===== config.mk =====
export PLATFORM = asap7
export DESIGN_NAME = cordic_share_arbiter
export DESIGN_NICKNAME = d
export VERILOG_FILES = /design/src/rtl/cordic_share_arbiter.sv
export SDC_FILE = /design/constraint.sdc
export NUM_CORES = 1
export LEC_CHECK = 0
export BUFFER_PORTS_ARGS = -buffer_cell BUFx4_ASAP7_75t_R
export CAP_MARGIN = 20
export CORE_MARGIN = 1
export CORE_UTILIZATION = 43
export CORNER = TC
export CTS_CLUSTER_SIZE = 30
export DETAILED_ROUTE_END_ITERATION = 6
export PLACE_DENSITY = 0.82
export RECOVER_POWER = 100
export REMOVE_ABC_BUFFERS = 1
export SLEW_MARGIN = 5
export SYNTH_ARGS = -nofsm -noshare
export SYNTH_HDL_FRONTEND = slang
export SYNTH_SLANG_ARGS = --single-unit
export TNS_END_PERCENT = 1

===== constraint.sdc =====
# times in ps, capacitances in fF
create_clock -name clk -period 620 [get_ports clk]
set_clock_uncertainty 15 [all_clocks]
set_input_delay 124 -clock clk [delete_from_list [all_inputs] [get_ports clk]]
set_output_delay 124 -clock clk [all_outputs]
set_load 2 [all_outputs]

===== src/rtl/cordic_share_arbiter.sv =====
// cordic_share_arbiter
//   Shares one sin/cos CORDIC core between N_REQ requesters. Requests are
//   granted round-robin and the winning phase is issued to the core one cycle
//   later. The winner's index goes into an in-order tag FIFO, and each sin/cos
//   result is returned to the requester at the head of that FIFO.
//
// Parameters
//   N_REQ    number of requesters (2..8)
//   MAX_OUT  maximum in-flight CORDIC ops, tag FIFO depth (power of 2)
//   DATA_W   width of phase, sin and cos words
//
// Ports
//   clk, rst             single clock, synchronous active-high reset
//   arb_en               1 = grant requests, 0 = stop granting and drain
//   req_valid/req_phase  per-requester request, phase i at [i*DATA_W +: DATA_W]
//   req_ready            combinational one-hot accept
//   phase_tdata/tvalid   phase stream to the CORDIC core
//   sin_*/cos_*          result streams from the CORDIC core (no backpressure)
//   rsp_valid            one-hot 1-cycle pulse to the owning requester
//   rsp_sin/rsp_cos      result data, valid with rsp_valid
//   busy                 FSM not idle or ops outstanding
//   drain_done           1-cycle pulse on DRAIN -> IDLE
//   err_orphan           sticky: result arrived with the tag FIFO empty
//   err_mismatch         sticky: sin_tvalid and cos_tvalid disagreed
//
// Configuration
//   ARB_FIXED_PRIO_EN    when defined, the lowest set req_valid index wins and
//                        no round-robin pointer exists; default is round-robin.

module cordic_share_arbiter #(
    parameter int unsigned N_REQ   = 4,
    parameter int unsigned MAX_OUT = 4,
    parameter int unsigned DATA_W  = 32
) (
    input  logic                      clk,
    input  logic                      rst,
    input  logic                      arb_en,
    input  logic [N_REQ-1:0]          req_valid,
    input  logic [N_REQ*DATA_W-1:0]   req_phase,
    output logic [N_REQ-1:0]          req_ready,
    output logic [DATA_W-1:0]         phase_tdata,
    output logic                      phase_tvalid,
    input  logic [DATA_W-1:0]         sin_tdata,
    input  logic                      sin_tvalid,
    input  logic [DATA_W-1:0]         cos_tdata,
    input  logic                      cos_tvalid,
    output logic [N_REQ-1:0]          rsp_valid,
    output logic [DATA_W-1:0]         rsp_sin,
    output logic [DATA_W-1:0]         rsp_cos,
    output logic                      busy,
    output logic                      drain_done,
    output logic                      err_orphan,
    output logic                      err_mismatch
);

    localparam int unsigned TAG_W = (N_REQ > 1) ? $clog2(N_REQ) : 1;
    localparam int unsigned PTR_W = (MAX_OUT > 1) ? $clog2(MAX_OUT) : 1;
    localparam int unsigned CNT_W = $clog2(MAX_OUT + 1);

    typedef enum logic [1:0] {
        S_IDLE,
        S_RUN,
        S_DRAIN
    } state_t;

    state_t state;
    state_t state_next;

    logic [TAG_W-1:0]  tag_mem [MAX_OUT];
    logic [PTR_W-1:0]  wr_ptr;
    logic [PTR_W-1:0]  rd_ptr;
    logic [CNT_W-1:0]  count;

    logic              fifo_empty;
    logic              fifo_full;
    logic              result_both;
    logic              result_any;
    logic              push;
    logic              pop;
    logic              grant;
    logic [TAG_W-1:0]  winner;
    logic [DATA_W-1:0] winner_phase;
    logic [TAG_W-1:0]  head_tag;
    logic [N_REQ-1:0]  head_onehot;

    function automatic logic [PTR_W-1:0] ptr_inc(input logic [PTR_W-1:0] p);
        return (p == PTR_W'(MAX_OUT - 1)) ? '0 : p + PTR_W'(1);
    endfunction

    assign fifo_empty  = (count == '0);
    assign fifo_full   = (count == CNT_W'(MAX_OUT));
    assign result_both = sin_tvalid && cos_tvalid;
    assign result_any  = sin_tvalid || cos_tvalid;
    assign push        = grant;
    assign pop         = result_both && !fifo_empty;
    assign head_tag    = tag_mem[rd_ptr];
    assign busy        = (state != S_IDLE) || (count != '0);

    // ------------------------------------------------------------------
    // Arbitration. Capacity is judged on the registered count, so a pop in
    // the same cycle never opens a slot for that cycle's grant.
    // ------------------------------------------------------------------
`ifdef ARB_FIXED_PRIO_EN
    always_comb begin
        grant  = 1'b0;
        winner = '0;
        if (!rst && state == S_RUN && !fifo_full) begin
            for (int unsigned i = 0; i < N_REQ; i++) begin
                if (!grant && req_valid[i]) begin
                    grant  = 1'b1;
                    winner = TAG_W'(i);
                end
            end
        end
    end
`else
    localparam int unsigned SUM_W = TAG_W + 1;

    logic [TAG_W-1:0] rr_ptr;
    logic [SUM_W-1:0] rr_sum;

    // Scan N_REQ candidates starting at rr_ptr, wrapping modulo N_REQ
    // without a divider (N_REQ need not be a power of 2).
    always_comb begin
        grant  = 1'b0;
        winner = '0;
        rr_sum = '0;
        if (!rst && state == S_RUN && !fifo_full) begin
            for (int unsigned k = 0; k < N_REQ; k++) begin
                rr_sum = {1'b0, rr_ptr} + SUM_W'(k);
                if (rr_sum >= SUM_W'(N_REQ)) begin
                    rr_sum = rr_sum - SUM_W'(N_REQ);
                end
                if (!grant && req_valid[rr_sum[TAG_W-1:0]]) begin
                    grant  = 1'b1;
                    winner = rr_sum[TAG_W-1:0];
                end
            end
        end
    end

    always_ff @(posedge clk) begin
        if (rst) begin
            rr_ptr <= '0;
        end else if (grant) begin
            rr_ptr <= (winner == TAG_W'(N_REQ - 1)) ? '0 : winner + TAG_W'(1);
        end
    end
`endif

    always_comb begin
        req_ready    = '0;
        winner_phase = '0;
        head_onehot  = '0;
        for (int unsigned i = 0; i < N_REQ; i++) begin
            req_ready[i]   = grant && (winner == TAG_W'(i));
            head_onehot[i] = (head_tag == TAG_W'(i));
            if (winner == TAG_W'(i)) begin
                winner_phase = req_phase[i*DATA_W +: DATA_W];
            end
        end
    end

    // ------------------------------------------------------------------
    // Control FSM
    // ------------------------------------------------------------------
    always_ff @(posedge clk) begin
        if (rst) begin
            state <= S_IDLE;
        end else begin
            state <= state_next;
        end
    end

    always_comb begin
        state_next = state;
        drain_done = 1'b0;
        case (state)
            S_IDLE: begin
                if (arb_en) begin
                    state_next = S_RUN;
                end
            end
            S_RUN: begin
                if (!arb_en) begin
                    state_next = S_DRAIN;
                end
            end
            S_DRAIN: begin
                if (arb_en) begin
                    state_next = S_RUN;
                end else if (fifo_empty && !result_any) begin
                    state_next = S_IDLE;
                    drain_done = !rst;
                end
            end
            default: begin
                state_next = S_IDLE;
            end
        endcase
    end

    // ------------------------------------------------------------------
    // Tag FIFO
    // ------------------------------------------------------------------
    always_ff @(posedge clk) begin
        if (push) begin
            tag_mem[wr_ptr] <= winner;
        end
    end

    always_ff @(posedge clk) begin
        if (rst) begin
            wr_ptr <= '0;
            rd_ptr <= '0;
            count  <= '0;
        end else begin
            if (push) begin
                wr_ptr <= ptr_inc(wr_ptr);
            end
            if (pop) begin
                rd_ptr <= ptr_inc(rd_ptr);
            end
            case ({push, pop})
                2'b10:   count <= count + CNT_W'(1);
                2'b01:   count <= count - CNT_W'(1);
                default: count <= count;
            endcase
        end
    end

    // ------------------------------------------------------------------
    // Issue stage: winner's phase goes out the cycle after the grant
    // ------------------------------------------------------------------
    always_ff @(posedge clk) begin
        if (rst) begin
            phase_tvalid <= 1'b0;
            phase_tdata  <= '0;
        end else begin
            phase_tvalid <= grant;
            if (grant) begin
                phase_tdata <= winner_phase;
            end
        end
    end

    // ------------------------------------------------------------------
    // Response routing and error flags
    // ------------------------------------------------------------------
    always_ff @(posedge clk) begin
        if (rst) begin
            rsp_valid <= '0;
            rsp_sin   <= '0;
            rsp_cos   <= '0;
        end else begin
            rsp_valid <= pop ? head_onehot : '0;
            if (pop) begin
                rsp_sin <= sin_tdata;
                rsp_cos <= cos_tdata;
            end
        end
    end

    always_ff @(posedge clk) begin
        if (rst) begin
            err_orphan   <= 1'b0;
            err_mismatch <= 1'b0;
        end else begin
            if (result_both && fifo_empty) begin
                err_orphan <= 1'b1;
            end
            if (sin_tvalid != cos_tvalid) begin
                err_mismatch <= 1'b1;
            end
        end
    end

endmodule


==> run metrics, run 1 <==
status=complete, no violations; share of layout cells above drive strength 1=51.3%; Gate power share=24.3%; CTS Hold Buffers Added=0; FFs w/ async S/R, synth=0%; P_sw=0.189 mW; CP dominant cell by count=AND3x1; Worst path top cell family by delay=simple AND/OR/NAND/NOR gates; Clk Latency, worst-skew pair=82 ps; Post-synth top flop=DFFHQNx1; CORE AREA=214 um2; sequential fraction of the synthesis area=38.8%; Yosys top cell by area=DFFHQNx1; final std cells w/o fill=1133; GP Congestion=0.590; slew at the pin closest to its max-slew limit=256 ps; Setup Viol. Count Final=0; ANT cells=0; pwr dens=5500 mW/mm2; post-cts resize count=0; DR vias=7988; synthesized instance count=739; Top Ports=310; post-route cell area=129 um2; slowest CP cell=AND3x2; clock slew at reported path FFs=15 ps; Netlist cell types=34; Max VDD drop=1.85 mV; Hold WS=49.6 ps; RSZ-0062 raised after global routing=no; post-layout min period=548 ps; Congestion Overflow GR=0; Final ANT Viol Nets=0; TritonCTS buffer count=17; Worst setup EP type=primary output; DP Area=124 um2; Max Fclk=1830 MHz; vias in the first global route=7480; GR Util M2=23.9%; share of power burned in the clock network=37.2%; hold crit path type=input port to flip-flop; CTS tree=done; area delta synth->final=38.4%; router iterations before antenna repair=4; synthesis-stage register bit count=124; crit path max fanout=21; synth cell count leaders=INVx1 (130), DFFHQNx1 (124), AO21x1 (92); first-pass GRT wire length=3980 um; # DRC=0; max_cap viols=0; GRT Total Usage=11.1%; DR WL/cell=2.28 um; die area=279 um2; cell internal pwr=0.520 mW; grt M3 use=19.9%; total leakage power=134 nW; Port Buffer Count=309; WP data required=481 ps; CP Cell Sequence=AND3x1 > AOI221x1 > AND3x2 > AND3x1 > BUFx4; dpl cells=1099; synth warn=1; syn avg cell area=0.126 um2; Chip Width=16.7 um; Final HPWL DP=1930 um; area occupied by multi-input gates=46.0 um2; CP Buf/Inv Count=1; power share of the sequential group=38.5%; Crit Path Class=flip-flop to primary output; Max H-tree Level=4; crit start category=flip-flop; clk sinks=124; Final #Nets=1213; Die Y=16.7 um; Final Hold Violating Endpoints=0; cell with the most instances after synthesis=INVx1; wirelength, routed=2580 um; Sw Ratio=26.6%; CP Data Arrival Time=409 ps; largest net degree at the start of global routing=109; period utilisation layout=88.4%; max-slew violations=0; clock root cell=BUFx4; initial core utilization=43.5%; top cells by area, synth=DFFHQNx1 (39%), OA211x2 (11%), AO21x1 (8.6%); row count=54; Slew headroom=20.0%; Post-CTS Setup Repair Bufs=0; GR M4 Demand/Resource=8.18%; Fill cells=1071; CTS Buffer Depth=2; Reg area=36.2 um2; synthesized area=93.2 um2; Worst path max stage delay=76 ps; Most Crowded Layer GR=M2; DR iter-0 viols=270; Vias/cell=7.05; Yosys top cell area share=38.8%
==> state kept, by name, summed over array words and instances, names as in the netlist, 2 cells and up, named ones only <==
register,flops
count,3
phase_tdata,32
rd_ptr,2
rr_ptr,2
rsp_cos,32
rsp_sin,32
rsp_valid,4
state,2
tag_mem,8
wr_ptr,2
==> worst reg2reg max path: stages (launching register included) <==
cell and delay, ps:
DFFHQNx1 76, NAND3x1 19, BUFx2 87, NAND2x1 110, BUFx2 109, OA211x2 76
==> power groups by stage <==
stage / Sequential, mW / Clock, mW / Combinational, mW
CTS: 0.273 / 0.267 / 0.173
global placement: 0.280 / 0 / 0.171
global route: 0.273 / 0.274 / 0.180
floorplan: 0.280 / 0 / 0.0994
detailed placement: 0.280 / 0 / 0.172
finish: 0.273 / 0.264 / 0.172
==> cells by family after synthesis <==
| group | synth area share [%] |
|---|---|
| XOR/XNOR | 1.03 |
| flip-flops | 38.8 |
| buffers and inverters | 11.7 |
| AND/OR/NAND/NOR | 14.8 |
| AO/OA/AOI/OAI | 33.6 |
==> stage by stage <==
stage	power, mW	setup slack, ps	TNS, ps	utilization [%]
2_1_floorplan	0.379	-70.4	-167	-
3_3_place_gp	0.452	99.7	0	57.7
3_5_place_dp	0.453	93.9	0	57.7
4_1_cts	0.713	76.5	0	60.2
5_1_grt	0.727	56.0	0	60.2
6_report	0.709	72.1	0	60.2
==> final timing paths <==
check,startpoint,depth (start not counted),endpoint,slack [ps]
worst max-delay path,rr_ptr[1],5,req_ready[2],72
worst min-delay path,rst,2,count[2],50
worst max register to register,count[0],5,rsp_cos[18],115
worst min register to register,rd_ptr[0],2,flip-flop,51
==> layer usage <==
layer / routed length (um) / vias up / part of all wire [%]
M2: 912 / 4061 / 35
M1: - / 3149 / -
M6: 0 / 0 / 0
M4: 476 / 110 / 18
M5: 80 / 4 / 3.1
M3: 1110 / 664 / 43
M7: 0 / - / 0
==> cell type report <==
class,instances,area share (%)
clock buffer,22,3.45
timing repair buffer,321,25.2
sequential,124,28.1
clock inverter,10,0.713
tap,108,2.44
multi-input combinational,417,35.7
inverter,131,4.45
==> cells in the final DEF, fill, tap and decap left out, drive strengths merged <==
cell	instances
BUF	343
INV	141
DFFHQN	124
AO21	92
OA211	84
AND3	46
AND2	31
AND4	27
AO32	23
AO22	16
AO211	16
OA21	15
NAND2	10
OA31	10
OR2	9
OR3	7
NOR2	7
OR4	5
XNOR2	5
AOI221	2
AO221	2
OR5	2
OAI22	2
NAND3	2
OAI21	1
AOI21	1
XOR2	1
AND5	1
Power figures use the tool's default switching activity.
==> run 2: changes to the inputs <==
CORE_UTILIZATION = 31   (was 43)
PLACE_DENSITY = 0.66   (was 0.82)
==> run metrics, run 2 (synthesis gave the netlist of run 1 again) <==
status=complete, but fails checks; failing checks=slew limit; clock slew at reported path FFs=15 ps; Final #Nets=1212; slew at the pin closest to its max-slew limit=356 ps; share of layout cells above drive strength 1=51.2%; commonest non-fill, non-tap cell in the layout=BUFx4; Final Hold Violating Endpoints=0; first-pass GRT wire length=4170 um; Max VDD drop=2.18 mV; Power Total=0.771 mW; slowest CP cell=DFFHQNx1; Port Buffer Count=309; DR WL M4=500 um; biggest regs=phase_tdata x32, rsp_cos x32, rsp_sin x32; Congestion Overflow GR=0; GRT Total Usage=8.90%; TNS Setup=0 ps; period utilisation layout=88.9%; post-cts resize count=0; Final HPWL DP=2030 um; depth of the most critical reg-to-reg path=7; area occupied by multi-input gates=46.0 um2; pwr dens=5900 mW/mm2; reg2reg end=phase_tdata[31]; Vias/cell=6.99; die area=374 um2; Crit Path Class=flip-flop to primary output; most frequent cells in the layout=BUFx4 (310), INVx1 (131), DFFHQNx1 (124); crit path max fanout=21; WP data required=481 ps; CTS Hold Buffers Added=0; Reg area=36.2 um2; max_cap viols=0; Clk Latency, worst-skew pair=82 ps; Top Ports=310; Final ANT Viol Nets=0; total leakage power=137 nW; min-delay src=rst; r2r setup slk=177 ps; Post-CTS Setup Repair Bufs=0; DR iter-0 viols=188; TritonCTS buffer count=17; Max H-tree Level=4; clk sinks=124; Chip Width=19.3 um; largest net degree at the start of global routing=109; WL M3=1150 um; Worst path max stage delay=75 ps; Fill cells=1449; Die Y=19.3 um; ANT cells=0; router iterations before antenna repair=3; Worst Setup SP=rr_ptr[0]; area delta synth->final=40.3%; CP dominant cell by count=AND3x1; post-layout min period=551 ps; row count=63; # DRC=0; Setup Viol. Count Final=0; CORE AREA=294 um2; initial core utilization=31.7%; M2 wire length=1010 um; CTS tree=done; vias in the first global route=7657; wirelength, routed=2780 um; CP Cell Sequence=AND3x1 > AOI221x1 > NAND3x2 > BUFx2 > AND3x1 > BUFx4; top layer in use=M5; Slew headroom=-11.3%; hold crit path type=input port to flip-flop; Max Fclk=1810 MHz; GP Congestion=0.575; DR WL/cell=2.42 um; CP Data Arrival Time=412 ps; RR Startpoint=rr_ptr[0]; clock root cell=BUFx4; DR vias=8031; RSZ-0062 raised after global routing=no; crit start category=flip-flop; max-slew violations=109; Worst setup EP type=primary output; CTS Buffer Depth=2; Worst Setup EP=req_ready[1]
## run 2: cell types whose count changed in the layout (fill, tap and decap cells not counted), sizes merged
cell	before	now
INV	141	133
BUF	343	349
## run 2: per-stage QoR
step                hold WS (ps)  instance area (um2)  cells  util [%]  setup WS, ps
finish                      49.3                  131   1149      44.5          68.8
global route                44.8                  131   1149      44.5          53.5
detailed placement          52.1                  124   1118      42.3          93.2
CTS                         46.6                  131   1149      44.5          75.8
floorplan                   47.8                 88.0    672         -         -70.4
global placement            51.5                  124   1118      42.3          99.0
## run 2: layout make-up
class,instances,share of cell area [%]
clock buffer,29,4.96
clock inverter,2,0.156
inverter,131,4.38
multi-input combinational,417,35.2
sequential,124,27.7
tap,126,2.81
timing repair buffer,320,24.8
## run 2: per-layer routing
metal,GRT usage (%),vias to the layer above
M4,6.32,131
M3,15.7,636
M7,0,-
M6,0,0
M1,-,3146
M5,2.49,0
M2,19.5,4118
## run 2: worst min path at each step
| stage | endpoint | slack, ps | cells after the start |
|---|---|---|---|
| floorplan | rr_ptr[0] | 48 | 1 |
| global placement | tag_mem[3][1] | 52 | 2 |
| detailed placement | tag_mem[3][0] | 52 | 2 |
| CTS | count[2] | 47 | 2 |
| global route | count[2] | 45 | 2 |
| finish | count[2] | 49 | 2 |
## run 2: critical path, delay by kind of cell, from the launching register on
kind	cells	cell delay [ps]
simple gates	3	121
buf+inv	2	83
flops	1	75
compound gates	1	47
## run 2: power breakdown
group / switching (mW) / internal, mW / total [mW]
logic: 0.0750 / 0.0983 / 0.173
registers: 0.00727 / 0.266 / 0.273
clock network: 0.103 / 0.222 / 0.325
total: 0.185 / 0.586 / 0.771
==> run 3: changes to the inputs <==
REMOVE_ABC_BUFFERS = unset   (was 1)
==> run metrics, run 3 (synthesis gave the netlist of run 1 again) <==
DR WL/cell=2.34 um; share of layout cells above drive strength 1=51.3%; DR WL M4=539 um; M2 wire length=990 um; # DRC=0; Worst setup EP type=primary output; RSZ-0062 raised after global routing=no; WL M3=1060 um; r2r setup slk=136 ps; Hold Path Depth=2; biggest regs=phase_tdata x32, rsp_cos x32, rsp_sin x32; Congestion Overflow GR=0; TritonCTS buffer count=17; wirelength, routed=2690 um; Syn Nets=940; Max VDD drop=2.34 mV; Port Buffer Count=309; Power Total=0.748 mW; Die Y=19.3 um; crit path max fanout=25; post-cts resize count=0; die area=374 um2; first-pass GRT wire length=4000 um; DR vias=7892; Final #Nets=1213; status=complete, no violations; Max Fclk=1820 MHz; Max H-tree Level=4; hold crit path type=input port to flip-flop; Setup Viol. Count Final=0; Vias/cell=6.86; Top Ports=310; TNS Setup=0 ps; Worst Setup EP=req_ready[1]; DR iter-0 viols=162; reg2reg end=rsp_cos[1]; CP Data Arrival Time=412 ps; pwr dens=5670 mW/mm2; clk sinks=124; commonest non-fill, non-tap cell in the layout=BUFx4; RR Startpoint=count[0]; CTS tree=done; CTS Hold Buffers Added=0; WP data required=481 ps; largest net degree at the start of global routing=109; Clk Latency, worst-skew pair=84 ps; Final Hold Violating Endpoints=0; CORE AREA=294 um2; row count=63; Slew headroom=18.0%; post-route cell area=132 um2; post-layout min period=551 ps; Post-CTS Setup Repair Bufs=0; Hold WS=48.2 ps; crit start category=flip-flop; Crit Path Class=flip-flop to primary output; GRT Total Usage=8.54%; GP Congestion=0.565; ANT cells=0; area delta synth->final=41.7%; clock root cell=BUFx4; Chip Width=19.3 um; vias in the first global route=7535; period utilisation layout=88.8%; Final ANT Viol Nets=0; Final HPWL DP=1970 um; CTS Buffer Depth=2; max_cap viols=0; router iterations before antenna repair=5; Worst Setup SP=rr_ptr[1]; DP Area=124 um2; clock slew at reported path FFs=17 ps; max-slew violations=0; slew at the pin closest to its max-slew limit=262 ps; initial core utilization=31.7%; most frequent cells in the layout=BUFx4 (310), INVx1 (131), DFFHQNx1 (124); depth of the most critical reg-to-reg path=5; total leakage power=136 nW
## run 3: changes by cell type in the layout (fill, tap and decap cells not counted)
cell          delta
INVx5            -1
BUFx10           -6
CKINVDCx6p67     +2
INVx8            +2
BUFx3            -3
INVx6            +2
BUFx2            +1
CKINVDCx5p33     +4
CKINVDCx8        +1
## run 3: metrics by stage
stage / worst slack [ps] / cells / util [%]
final: 69.4 / 1151 / 44.9
after global routing: 56.4 / 1151 / 44.9
after CTS: 74.0 / 1150 / 44.8
after detailed placement: 94.1 / 1118 / 42.2
after global placement: 97.0 / 1118 / 42.2
after floorplan: 171 / 739 / -
## run 3: per-layer routing
layer	GRT usage [%]	part of all wire (%)
M7	0	0
M6	0	0
M5	2.08	3.6
M4	7.57	20
M3	14.4	39
M2	18.4	37
## run 3: worst min-delay path by stage
stage	start	end	slack [ps]
2_1_floorplan	rr_ptr[0]	rr_ptr[0]	48
3_3_place_gp	tag_mem[3][1]	tag_mem[3][1]	52
3_5_place_dp	tag_mem[3][1]	tag_mem[3][1]	52
4_1_cts	rst	count[2]	46
5_1_grt	rst	count[2]	44
6_report	rst	count[2]	48
## run 3: area by class of cell
class                           instances  area, um2
Clock buffer                           20       4.68
Clock inverter                         12       2.93
Fill cell                            1457        162
Inverter                              131       5.73
Multi-Input combinational cell        417       46.0
Sequential cell                       124       36.2
Tap cell                              126       3.67
Timing Repair Buffer                  321       32.8
## run 3: report_power, final
group / switching, mW / total (mW) / internal (mW)
combinational: 0.0739 / 0.173 / 0.0987
sequential: 0.00732 / 0.272 / 0.265
clock: 0.128 / 0.304 / 0.176
total: 0.209 / 0.748 / 0.539
## run 3: critical path, stage by stage (launching register included)
cell      delay (ps)
DFFHQNx1          77
AND3x1            35
AOI221x1          48
NAND3x2           43
BUFx2             60
AND3x1            35
BUFx4             27
